## src/rtl/moore_pattern_tx.sv

```systemverilog
// moore_pattern_tx
//   Moore-style serial pattern transmitter. A Start request seen in IDLE
//   captures a WIDTH-bit pattern and a repeat count. The pattern is then
//   shifted out MSB-first, one bit per clock, for Repeat+1 frames. An idle
//   gap of GAP_CYCLES clocks separates consecutive frames. All outputs are
//   decoded from registered state only.
//
//   Optional feature macro: MOORE_PATTERN_TX_PARITY_EN
//     When defined, each frame ends with an even-parity bit (the XOR of the
//     pattern bits), so a frame is WIDTH+1 bits long.
//     When undefined, a frame is WIDTH bits and no parity logic exists.
//
// Parameters
//   WIDTH       pattern length in bits (2..16)
//   GAP_CYCLES  idle cycles between frames (0..15); 0 = back-to-back
//
// Ports
//   Clk        clock, rising edge
//   Rst        synchronous active-high reset
//   Start      transfer request, sampled only in IDLE
//   Pattern    frame bits, captured when Start is accepted
//   Repeat     extra frames; total frames = Repeat+1
//   SerialOut  serial bit, 0 when not transmitting
//   BitValid   high while SerialOut carries a frame bit
//   Busy       high while shifting or in an inter-frame gap
//   Done       one-cycle pulse after the final bit of the final frame
module moore_pattern_tx #(
  parameter int WIDTH      = 4,
  parameter int GAP_CYCLES = 2
) (
  input  logic             Clk,
  input  logic             Rst,
  input  logic             Start,
  input  logic [WIDTH-1:0] Pattern,
  input  logic [3:0]       Repeat,
  output logic             SerialOut,
  output logic             BitValid,
  output logic             Busy,
  output logic             Done
);

`ifdef MOORE_PATTERN_TX_PARITY_EN
  localparam int FRAME_LEN = WIDTH + 1;
`else
  localparam int FRAME_LEN = WIDTH;
`endif

  localparam logic [4:0] BIT_LAST = 5'(FRAME_LEN - 1);
  localparam logic [3:0] GAP_LAST = 4'((GAP_CYCLES > 0) ? GAP_CYCLES - 1 : 0);

  localparam logic [1:0] S_IDLE  = 2'd0;
  localparam logic [1:0] S_SHIFT = 2'd1;
  localparam logic [1:0] S_GAP   = 2'd2;
  localparam logic [1:0] S_DONE  = 2'd3;

  // Full on-wire frame for a pattern. With parity enabled the parity bit
  // sits in the LSB, so it leaves the shifter last.
  function automatic logic [FRAME_LEN-1:0] frame_bits(input logic [WIDTH-1:0] p);
`ifdef MOORE_PATTERN_TX_PARITY_EN
    return {p, ^p};
`else
    return p;
`endif
  endfunction

  logic [1:0]           state_q, state_d;
  logic [FRAME_LEN-1:0] shift_q, shift_d;
  // Copy of the frame captured at acceptance. Repeated frames are reloaded
  // from this copy, so later changes on Pattern do not affect a transfer.
  logic [FRAME_LEN-1:0] frame_q, frame_d;
  logic [4:0]           bit_cnt_q, bit_cnt_d;
  logic [3:0]           gap_cnt_q, gap_cnt_d;
  logic [3:0]           frame_cnt_q, frame_cnt_d;

  always_comb begin
    state_d     = state_q;
    shift_d     = shift_q;
    frame_d     = frame_q;
    bit_cnt_d   = bit_cnt_q;
    gap_cnt_d   = gap_cnt_q;
    frame_cnt_d = frame_cnt_q;
    case (state_q)
      S_IDLE: begin
        if (Start) begin
          shift_d     = frame_bits(Pattern);
          frame_d     = frame_bits(Pattern);
          frame_cnt_d = Repeat;
          bit_cnt_d   = 5'd0;
          gap_cnt_d   = 4'd0;
          state_d     = S_SHIFT;
        end
      end
      S_SHIFT: begin
        shift_d   = {shift_q[FRAME_LEN-2:0], 1'b0};
        bit_cnt_d = bit_cnt_q + 5'd1;
        if (bit_cnt_q == BIT_LAST) begin
          bit_cnt_d = 5'd0;
          if (frame_cnt_q == 4'd0) begin
            state_d = S_DONE;
          end else begin
            frame_cnt_d = frame_cnt_q - 4'd1;
            shift_d     = frame_q;
            gap_cnt_d   = 4'd0;
            // With no gap the next frame's MSB follows directly.
            if (GAP_CYCLES > 0) state_d = S_GAP;
          end
        end
      end
      S_GAP: begin
        if (gap_cnt_q == GAP_LAST) begin
          gap_cnt_d = 4'd0;
          state_d   = S_SHIFT;
        end else begin
          gap_cnt_d = gap_cnt_q + 4'd1;
        end
      end
      S_DONE: begin
        // Start is deliberately not looked at here; a new request is
        // accepted only from IDLE.
        state_d = S_IDLE;
      end
      default: state_d = S_IDLE;
    endcase
  end

  always_ff @(posedge Clk) begin
    if (Rst) begin
      state_q     <= S_IDLE;
      shift_q     <= '0;
      frame_q     <= '0;
      bit_cnt_q   <= 5'd0;
      gap_cnt_q   <= 4'd0;
      frame_cnt_q <= 4'd0;
    end else begin
      state_q     <= state_d;
      shift_q     <= shift_d;
      frame_q     <= frame_d;
      bit_cnt_q   <= bit_cnt_d;
      gap_cnt_q   <= gap_cnt_d;
      frame_cnt_q <= frame_cnt_d;
    end
  end

  // Moore outputs: decoded from registered state and the shifter MSB.
  assign SerialOut = (state_q == S_SHIFT) && shift_q[FRAME_LEN-1];
  assign BitValid  = (state_q == S_SHIFT);
  assign Busy      = (state_q == S_SHIFT) || (state_q == S_GAP);
  assign Done      = (state_q == S_DONE);

endmodule

```

## config.mk

```make
export PLATFORM = asap7
export DESIGN_NAME = moore_pattern_tx
export DESIGN_NICKNAME = d
export VERILOG_FILES = /design/src/rtl/moore_pattern_tx.sv
export SDC_FILE = /design/constraint.sdc
export NUM_CORES = 1
export LEC_CHECK = 0
export BUFFER_PORTS_ARGS = -buffer_cell BUFx2_ASAP7_75t_R
export CAP_MARGIN = 20
export CORE_UTILIZATION = 25
export CORNER = TC
export DETAILED_ROUTE_END_ITERATION = 8
export PLACE_DENSITY = 0.52
export SYNTH_ARGS = -nofsm -noshare
export SYNTH_HDL_FRONTEND = slang
export SYNTH_SLANG_ARGS = --single-unit
```

## constraint.sdc

```tcl
# times in ps, capacitances in fF
create_clock -name Clk -period 280 [get_ports Clk]
set_clock_uncertainty 10 [all_clocks]
set_input_delay 14 -clock Clk [delete_from_list [all_inputs] [get_ports Clk]]
set_output_delay 14 -clock Clk [all_outputs]
set_load 3 [all_outputs]
```

==> flow_summary.toml, run 1 <==
[route]
drt_via_density = 5.742
m4_wirelength_um = 16
wirelength_m2_um = 173
initialDrtViolationCount = 23
routedWlPerCell_um = 1.504
total_via_count_after_detailed_routing = 1447
m3_length_um = 178
firstDrtPassIters = 2
detail-route-antenna-nets = 0
drt_wl_total_um = 379
drt_drc_violations_left = 0

[critical_path]
critical-path-max-stage-delay_ps = 70
worst-endpoint-required_ps = 256
setup.reg_to_reg.worst_slack_ps = 21
critPathCapture = "Busy"
end_kind = "output port"
worstReg2RegStart = "state_q[0]$_SDFFE_PP0P_"
critPathKind = "reg -> out"
cpMaxStageDelayCell = "DFFHQNx1_ASAP7_75t_R"
cp-startpoint = "state_q[0]$_SDFFE_PP0P_"
worst_r2r_path_depth = 5
r2r-end = "frame_cnt_q[0]$_SDFFE_PP0P_"
timing.critical_path.fanout_max = 8
crit_top_cell = "NAND2x1_ASAP7_75t_R"
cp_cell_sequence = "INVx2, NAND2x1, BUFx3, NAND2x1, BUFx2"
worst_ep_arrival_time_ps = 237
setup.worst_path.start_class = "flop"

[timing]
setup_violations = 0
hold_slack_ps = 6.412
fmax_mhz = 3834
tightest_slew_ps = 103.3
layout_worst_path_cycle_share_pct = 93.15
final_max_slew_viol_count = 0
min_period_ps = 260.8
grt_setup_unrepaired = "false"
max-slew-margin-rel_pct = 67.72
totalNegativeSetupSlack_ps = 0
hold_viol_final = 0

[floorplanning]
placementRows = 32
ios = 15
floorplan.die.height_um = 10.76
core_area_um2 = 75.12
design.die.area_um2 = 115.8
initial_utilization_pct = 25.54
die_x_um = 10.76

[clock_network]
clock_input_transition_at_the_sequential_cells_of_the_worst_setup_and_hold_paths_ps = 42
max-clock-path-buffers = 2
cts.root.buffer_cell = "BUFx2_ASAP7_75t_R"
cts_htree_levels = 1
post-cts-setup-buffer-count = 0
clock_tree_from_tritoncts = "done"
later_pin_clock_latency_in_the_skew_report_ps = 50
clock_sinks = 23
numCtsBuffers = 3

[global_routing]
grt_pass1_wl_um = 617
globalRouteTotalUtil_pct = 4.246
number_of_global_route_vias_before_repair = 1394
globalRoute.totalOverflow = 0
pin_count_of_the_biggest_net_entering_global_routing = 14

[layout]
final_net_count = 200
final_layout_size_suffix_gt1_share_pct = 42.02
most-common-layout-cells = "33 x BUFx2_ASAP7_75t_R, 23 x DFFHQNx1_ASAP7_75t_R, 20 x NAND2x1_ASAP7_75t_R"
num_antenna_cells = 0
synthToLayoutAreaGrowth_pct = 26.29
layout.cells.most_common = "BUFx2_ASAP7_75t_R"

[power_and_ir_drop]
leakage_power_of_the_design_nw = 19.86
vdd_ir_drop_max_uv = 2517
power_per_cell_area_nw_per_um2 = 11320

[synth]
synth_warnings = 1
post-synth-top-area-fraction_pct = 34.95
syn-mean-instance-area_um2 = 0.1296
yosys.area.top_type = "DFFHQNx1_ASAP7_75t_R"
largest_cells_by_area_after_synthesis = "DFFHQNx1_ASAP7_75t_R 35%, NAND2x1_ASAP7_75t_R 9.1%, AOI21x1_ASAP7_75t_R 6.7%"
ys_ff_latch = 23
synth.yosys.seq_area_share_pct = 34.95
synth.lib_cells_used.distinct = 32
netlist_area_pre_place_um2 = 19.19
mapped_nets = 159
synth_instances = 148

[placed_design]
port_buffers = 14
gp_congestion = 0.5226
hpwlAfterDp_um = 280.9

[status]
outcome = "complete, no violations"

[min_path]
min-delay-path-class = "in -> reg"

[run]
maximum_capacitance_violations = 0
==> registers in the layout, indices dropped and copies added (netlist names) <==
register,count
gap_cnt_q,4
frame_cnt_q,4
state_q,2
shift_q,4
frame_q,4
bit_cnt_q,5
==> per-layer routing <==
layer / track usage (%) / part of all wire, % / up-vias
M4: 1.399 / 4.2 / 12
M6: 0 / 0 / 0
M2: 9.922 / 46 / 794
M5: 1.267 / 2.6 / 0
M7: 0 / 0 / -
M3: 8.116 / 47 / 34
M1: - / - / 607
==> worst min path at each step <==
| stage | start | end | slack, ps | cells past startpoint |
|---|---|---|---|---|
| final | Pattern[0] | shift_q[0]$_SDFFE_PP0P_ | 6 | 5 |
| after floorplan | Pattern[0] | frame_q[0]$_SDFFE_PP0P_ | 23 | 1 |
| after detailed placement | Rst | bit_cnt_q[1]$_SDFFE_PP0P_ | 43 | 2 |
| after global placement | Pattern[2] | shift_q[2]$_SDFFE_PP0P_ | 43 | 2 |
| after CTS | Repeat[0] | frame_cnt_q[0]$_SDFFE_PP0P_ | 0.5 | 4 |
| after global routing | Repeat[3] | frame_cnt_q[3]$_SDFFE_PP0P_ | 4 | 4 |
==> repair_timing <==
action	in CTS	in global routing
endpoints found under the setup margin	0	1
endpoints found under the hold margin	15	1
hold buffers	15	1
resized for setup	0	1
==> stage by stage <==
| step | utilization (%) | std cells | worst slack, ps | cell area [µm²] | total power [mW] |
|---|---|---|---|---|---|
| floorplan | - | 148 | 2.712 | 19.19 | 0.1980 |
| global placement | 30.12 | 232 | 24.02 | 22.63 | 0.2183 |
| detailed placement | 30.12 | 232 | 22.78 | 22.63 | 0.2180 |
| CTS | 32.14 | 251 | 9.067 | 24.14 | 0.2749 |
| global route | 32.26 | 252 | 8.661 | 24.23 | 0.2835 |
| finish | 32.26 | 252 | 19.19 | 24.23 | 0.2743 |
==> cells by family (layout without fill, tap and decap cells) <==
kind of cell	Yosys count	in the layout	share of synthesized area (%)
AO/OA/AOI/OAI	48	48	28.88
XOR/XNOR	2	2	1.672
buffers and inverters	20	60	6.079
flip-flops	23	23	34.95
AND/OR/NAND/NOR	55	55	28.42
==> Yosys cell counts <==
library cell and instances:
OR3x1_ASAP7_75t_R 5, OR4x2_ASAP7_75t_R 2, DFFHQNx1_ASAP7_75t_R 23, NAND2x1_ASAP7_75t_R 20, OA222x2_ASAP7_75t_R 1, BUFx6f_ASAP7_75t_R 1, OR4x1_ASAP7_75t_R 1, AOI22x1_ASAP7_75t_R 1
AND3x1_ASAP7_75t_R 4, NOR3x1_ASAP7_75t_R 1, INVx2_ASAP7_75t_R 1, OA21x2_ASAP7_75t_R 5, NAND3x2_ASAP7_75t_R 1, BUFx2_ASAP7_75t_R 6, OAI21x1_ASAP7_75t_R 5, XOR2x2_ASAP7_75t_R 1
AOI21x1_ASAP7_75t_R 11, OR2x2_ASAP7_75t_R 2, AND5x2_ASAP7_75t_R 1, OR3x2_ASAP7_75t_R 1, AO22x1_ASAP7_75t_R 1, INVx1_ASAP7_75t_R 12, AND2x2_ASAP7_75t_R 3, OA211x2_ASAP7_75t_R 9
NOR2x1_ASAP7_75t_R 10, AO32x1_ASAP7_75t_R 1, XNOR2x2_ASAP7_75t_R 1, AND4x1_ASAP7_75t_R 3, AO221x1_ASAP7_75t_R 4, AO32x2_ASAP7_75t_R 2, AO21x1_ASAP7_75t_R 8, AND4x2_ASAP7_75t_R 1
==> worst max-delay path, delay by kind of cell, from the launching register on <==
| family | cells | cell delay (ps) |
|---|---|---|
| buf+inv | 3 | 78 |
| flops | 1 | 70 |
| simple gates | 2 | 38 |
==> power breakdown <==
part	switching, mW	total, mW	internal [mW]
combinational	0.0497	0.0971	0.0474
sequential	0.00852	0.121	0.112
clock	0.0307	0.0568	0.0261
total	0.0889	0.274	0.185
==> layout make-up <==
cell class	instances	area, µm²
multi-input cells	105	11.31
repair buffers	43	3.324
well taps	64	1.866
flip-flops and latches	23	6.707
clock buffers	4	0.4228
fillers	364	50.88
inverters	13	0.5978
(Power assumes the default switching activity.)
==> inputs of run 2 (changes only) <==
PLACE_DENSITY = 0.51   (was 0.52)
clock period = 260 ps   (was 280 ps; I/O delays follow)
==> flow_summary.toml, run 2 (synthesis results as in run 1) <==
[power_and_ir_drop]
power_per_cell_area_nw_per_um2 = 11590
power_switching_mw = 0.09726
vdd_ir_drop_max_uv = 1847
power.clock.fraction_pct = 16.7
leakage_power_of_the_design_nw = 21.55
combPwrFrac_pct = 38.9
power_mw = 0.2907
internal_power_mw = 0.1934
switching_share_pct = 33.46
share_seq_of_total_power_pct = 44.4

[layout]
num_antenna_cells = 0
postLayoutCoreUtil_pct = 33.39
final_net_count = 209
most-common-layout-cells = "34 x BUFx2_ASAP7_75t_R, 23 x DFFHQNx1_ASAP7_75t_R, 19 x NAND2x1_ASAP7_75t_R, 19 x BUFx3_ASAP7_75t_R, 12 x INVx1_ASAP7_75t_R"
final_cell_count_no_fill = 261
largest_register_ffs = 5
layout.cells.most_common = "BUFx2_ASAP7_75t_R"
final_layout_size_suffix_gt1_share_pct = 44.67
synthToLayoutAreaGrowth_pct = 30.70
largest-register = "bit_cnt_q"

[clock_network]
clock_sinks = 23
max-clock-path-buffers = 2
cts_htree_levels = 1
cts.root.buffer_cell = "BUFx2_ASAP7_75t_R"
clock_tree_from_tritoncts = "done"
later_pin_clock_latency_in_the_skew_report_ps = 50
clock_input_transition_at_the_sequential_cells_of_the_worst_setup_and_hold_paths_ps = 42
numCtsBuffers = 3

[critical_path]
critPathKind = "reg -> reg"
critical_path_buf_inv_count = 2
worstReg2RegStart = "bit_cnt_q[2]$_SDFFE_PP0P_"
end_kind = "flop"
worst-endpoint-required_ps = 289
worst_r2r_path_depth = 6
critical_path_cell_count = 6
cp_cell_sequence = "NAND3x2, BUFx3, OR3x2, OR3x1, AO221x1, INVx1"
crit_family = "simple AND/OR/NAND/NOR gates"
critical-path-max-stage-delay_ps = 82
timing.critical_path.fanout_max = 4
cp-startpoint = "bit_cnt_q[2]$_SDFFE_PP0P_"
setup.reg_to_reg.worst_slack_ps = 2
setup.worst_path.start_class = "flop"
r2r-end = "shift_q[0]$_SDFFE_PP0P_"
cpMaxStageDelayCell = "DFFHQNx1_ASAP7_75t_R"
worst_ep_arrival_time_ps = 286

[placed_design]
port_buffers = 14
placedCellCount = 237
gp_congestion = 0.5166
hpwlAfterDp_um = 304.1

[timing]
grt_setup_unrepaired = "true"
final_max_slew_viol_count = 0
tightest_slew_ps = 103.3
hold_slack_ps = 2.446
min_period_ps = 257.8
max-slew-margin-rel_pct = 67.71
setup_violations = 0
fmax_mhz = 3879
hold_viol_final = 0
totalNegativeSetupSlack_ps = 0
layout_worst_path_cycle_share_pct = 99.16

[route]
drt_wl_total_um = 411
drt_drc_violations_left = 0
m4_wirelength_um = 23
m3_length_um = 206
detail-route-antenna-nets = 0
initialDrtViolationCount = 48
wirelength_m2_um = 175
routedWlPerCell_um = 1.575
firstDrtPassIters = 4
total_via_count_after_detailed_routing = 1533
drt_via_density = 5.874

[floorplanning]
die_x_um = 10.76
ios = 15
core_area_um2 = 75.12
initial_utilization_pct = 25.54
placementRows = 32
design.die.area_um2 = 115.8
floorplan.die.height_um = 10.76

[global_routing]
pin_count_of_the_biggest_net_entering_global_routing = 13
grt_pass1_wl_um = 685
number_of_global_route_vias_before_repair = 1446
globalRouteTotalUtil_pct = 4.735
globalRoute.totalOverflow = 0

[status]
outcome = "complete, no violations"

[min_path]
min-delay-path-class = "in -> reg"
hold_path_startpoint = "Repeat[3]"
whs_path_depth = 4
min_to = "frame_cnt_q[3]$_SDFFE_PP0P_"

[run]
maximum_capacitance_violations = 0
run 2: cell types whose count changed in the layout (fill, tap and decap cells not counted):
cell / delta
BUFx10_ASAP7_75t_R: -1
BUFx2_ASAP7_75t_R: +1
BUFx3_ASAP7_75t_R: +6
BUFx4f_ASAP7_75t_R: +1
BUFx6f_ASAP7_75t_R: +2
INVx1_ASAP7_75t_R: +1
INVx2_ASAP7_75t_R: -1
NAND2x1_ASAP7_75t_R: -1
NAND2x2_ASAP7_75t_R: +1
run 2: metal layers:
metal  GRT usage [%]  vias to the layer above  share of wire (%)
M5            0.7082                        0                1.2
M4             1.614                        9                5.6
M6                 0                        0                  0
M7                 0                        -                  0
M1                 -                      625                  -
M3             9.656                       55                 50
M2             10.94                      844                 43
run 2: cell type report:
cell class / count / area, µm²
Tap cell: 64 / 1.866
Inverter: 13 / 0.5832
Multi-Input combinational cell: 105 / 11.37
Fill cell: 390 / 50.04
Sequential cell: 23 / 6.707
Timing Repair Buffer: 52 / 4.257
Clock buffer: 4 / 0.2916
run 2: what timing repair did:
action                                 4_1_cts  5_1_grt
resized for setup                            1        1
setup buffers                                1        3
pin swaps                                    0        4
hold buffers                                15        1
setup endpoints to repair                    2        4
endpoints found under the hold margin       15        1
run 2: worst reg2reg max path, stage delays in order (launching register included):
cell                  delay [ps]
DFFHQNx1_ASAP7_75t_R          82
NAND3x2_ASAP7_75t_R           19
BUFx3_ASAP7_75t_R             25
OR3x2_ASAP7_75t_R             41
OR3x1_ASAP7_75t_R             32
AO221x1_ASAP7_75t_R           28
INVx1_ASAP7_75t_R              9
run 2: worst max-delay path by stage:
stage	end	slack, ps
detailed placement	frame_cnt_q[0]$_SDFFE_PP0P_	5
floorplan	frame_cnt_q[0]$_SDFFE_PP0P_	-15
CTS	gap_cnt_q[3]$_SDFFE_PP0P_	2
global route	SerialOut	-3
finish	shift_q[0]$_SDFFE_PP0P_	2
global placement	frame_cnt_q[0]$_SDFFE_PP0P_	7
run 2: power groups by stage:
stage               combinational [mW]  clock [mW]  sequential [mW]
global route                     0.119      0.0538            0.130
finish                           0.113      0.0484            0.129
floorplan                       0.0777           0            0.136
global placement                 0.106           0            0.135
detailed placement               0.106           0            0.135
CTS                              0.112      0.0501            0.129
run 2: per-stage QoR:
| stage | setup slack [ps] | instance area [µm²] |
|---|---|---|
| 2_1_floorplan | -15.01 | 19.19 |
| 3_3_place_gp | 6.646 | 23.18 |
| 6_report | 2.186 | 25.08 |
| 5_1_grt | -3.277 | 25.08 |
| 4_1_cts | 1.590 | 24.71 |
| 3_5_place_dp | 5.265 | 23.18 |
==> inputs of run 3 (changes only) <==
RECOVER_POWER = 100   (was default)
==> flow_summary.toml, run 3 (synthesis results as in run 1) <==
[power_and_ir_drop]
share_seq_of_total_power_pct = 44.4
internal_power_mw = 0.1934
power_per_cell_area_nw_per_um2 = 11620
leakage_power_of_the_design_nw = 21.48
vdd_ir_drop_max_uv = 1877
combPwrFrac_pct = 38.8
power_switching_mw = 0.09774
switching_share_pct = 33.57
power.clock.fraction_pct = 16.8

[floorplanning]
design.die.area_um2 = 115.8
core_area_um2 = 75.12
ios = 15
placementRows = 32
die_x_um = 10.76
initial_utilization_pct = 25.54
floorplan.die.height_um = 10.76

[timing]
totalNegativeSetupSlack_ps = 0
min_period_ps = 256.1
fmax_mhz = 3905
tightest_slew_ps = 103.5
max-slew-margin-rel_pct = 67.64
hold_viol_final = 0
hold_slack_ps = 2.206
setup_slack_ps = 3.922
layout_worst_path_cycle_share_pct = 98.49
final_max_slew_viol_count = 0
grt_setup_unrepaired = "true"
setup_violations = 0

[critical_path]
cp-startpoint = "bit_cnt_q[2]$_SDFFE_PP0P_"
worst_ep_arrival_time_ps = 285
setup.worst_path.start_class = "flop"
worst_r2r_path_depth = 6
end_kind = "flop"
critPathKind = "reg -> reg"
timing.critical_path.fanout_max = 4
worst-endpoint-required_ps = 289
worstReg2RegStart = "bit_cnt_q[2]$_SDFFE_PP0P_"

[placed_design]
detailedPlace.worstSlack_ps = 5.265
gp_congestion = 0.5166
placed_area_um2 = 23.18
port_buffers = 14
hpwlAfterDp_um = 304.1

[clock_network]
max-clock-path-buffers = 2
numCtsBuffers = 3
cts.root.buffer_cell = "BUFx2_ASAP7_75t_R"
clock_input_transition_at_the_sequential_cells_of_the_worst_setup_and_hold_paths_ps = 43
clock_tree_from_tritoncts = "done"
cts_htree_levels = 1
later_pin_clock_latency_in_the_skew_report_ps = 51
clock_sinks = 23

[layout]
layout.cells.most_common = "BUFx2_ASAP7_75t_R"
layout.area.seq_um2 = 6.707
design_area_um2 = 25.06
fillers = 391
final_net_count = 209
largest_register_ffs = 5
final_layout_size_suffix_gt1_share_pct = 44.67
num_antenna_cells = 0
largest-register = "bit_cnt_q"
synthToLayoutAreaGrowth_pct = 30.62
multi_input_area_um2 = 11.37
most-common-layout-cells = "35 x BUFx2_ASAP7_75t_R, 23 x DFFHQNx1_ASAP7_75t_R, 19 x NAND2x1_ASAP7_75t_R"

[status]
outcome = "complete, no violations"

[min_path]
hold_path_startpoint = "Repeat[3]"
min-delay-path-class = "in -> reg"
whs_path_depth = 4

[global_routing]
grt_use_m3_pct = 9.656
pin_count_of_the_biggest_net_entering_global_routing = 13
globalRoute.totalOverflow = 0
grt.m2_usage_pct = 10.94
number_of_global_route_vias_before_repair = 1446
grt_pass1_wl_um = 685
globalRoute.busiestLayer = "M2"
globalRouteTotalUtil_pct = 4.735
global_route.usage.m4_pct = 1.614

[route]
routedWlPerCell_um = 1.575
firstDrtPassIters = 4
initialDrtViolationCount = 46
detail-route-antenna-nets = 0
drt_via_density = 5.805
total_via_count_after_detailed_routing = 1515
drt_drc_violations_left = 0
drt_wl_total_um = 411

[run]
maximum_capacitance_violations = 0
==> run 3: routing by layer <==
metal  part of all wire [%]  routed length, µm  vias to the layer above
M1                        -                  -                      625
M3                       50                206                       41
M5                      1.2                  5                        0
M7                        0                  0                        -
M6                        0                  0                        0
M4                      4.4                 18                       11
M2                       44                180                      838
==> run 3: final cells by class <==
class                   count  area share, %
well taps                  64          7.446
clock buffers               4          1.163
flip-flops and latches     23          26.76
repair buffers             52          16.93
inverters                  13          2.327
multi-input cells         105          45.38
==> run 3: power groups by stage <==
| stage | combinational [mW] | sequential (mW) | clock, mW |
|---|---|---|---|
| CTS | 0.112 | 0.129 | 0.0501 |
| finish | 0.113 | 0.129 | 0.0489 |
| floorplan | 0.0777 | 0.136 | 0 |
| detailed placement | 0.106 | 0.135 | 0 |
| global placement | 0.106 | 0.135 | 0 |
| global route | 0.119 | 0.130 | 0.0538 |
==> run 3: through the flow <==
stage / util (%) / power, mW / std cells
after floorplan: - / 0.2133 / 148
after global placement: 30.86 / 0.2403 / 237
after detailed placement: 30.86 / 0.2403 / 237
after CTS: 32.90 / 0.2916 / 257
after global routing: 33.37 / 0.3030 / 261
final: 33.37 / 0.2911 / 261
==> run 3: final timing paths <==
check             slack (ps)                     endpoint
setup / recovery           4      shift_q[0]$_SDFFE_PP0P_
hold / removal             2  frame_cnt_q[3]$_SDFFE_PP0P_
setup reg to reg           4      shift_q[0]$_SDFFE_PP0P_
hold reg to reg           49    gap_cnt_q[2]$_SDFFE_PP0P_
==> run 3: worst max-delay path: stages (launching register included) <==
cell and delay, ps:
DFFHQNx1_ASAP7_75t_R 82, NAND3x2_ASAP7_75t_R 18, BUFx3_ASAP7_75t_R 25, OR3x2_ASAP7_75t_R 41, OR3x1_ASAP7_75t_R 31, AO221x1_ASAP7_75t_R 28, INVx1_ASAP7_75t_R 9
==> run 3: repair_timing <==
action                     CTS  global route
hold buffers                15             1
hold endpoints to repair    15             1
cloned                       0             0
setup buffers                1             3
resized for setup            1             1
pin swaps                    0             4
setup endpoints to repair    2             4
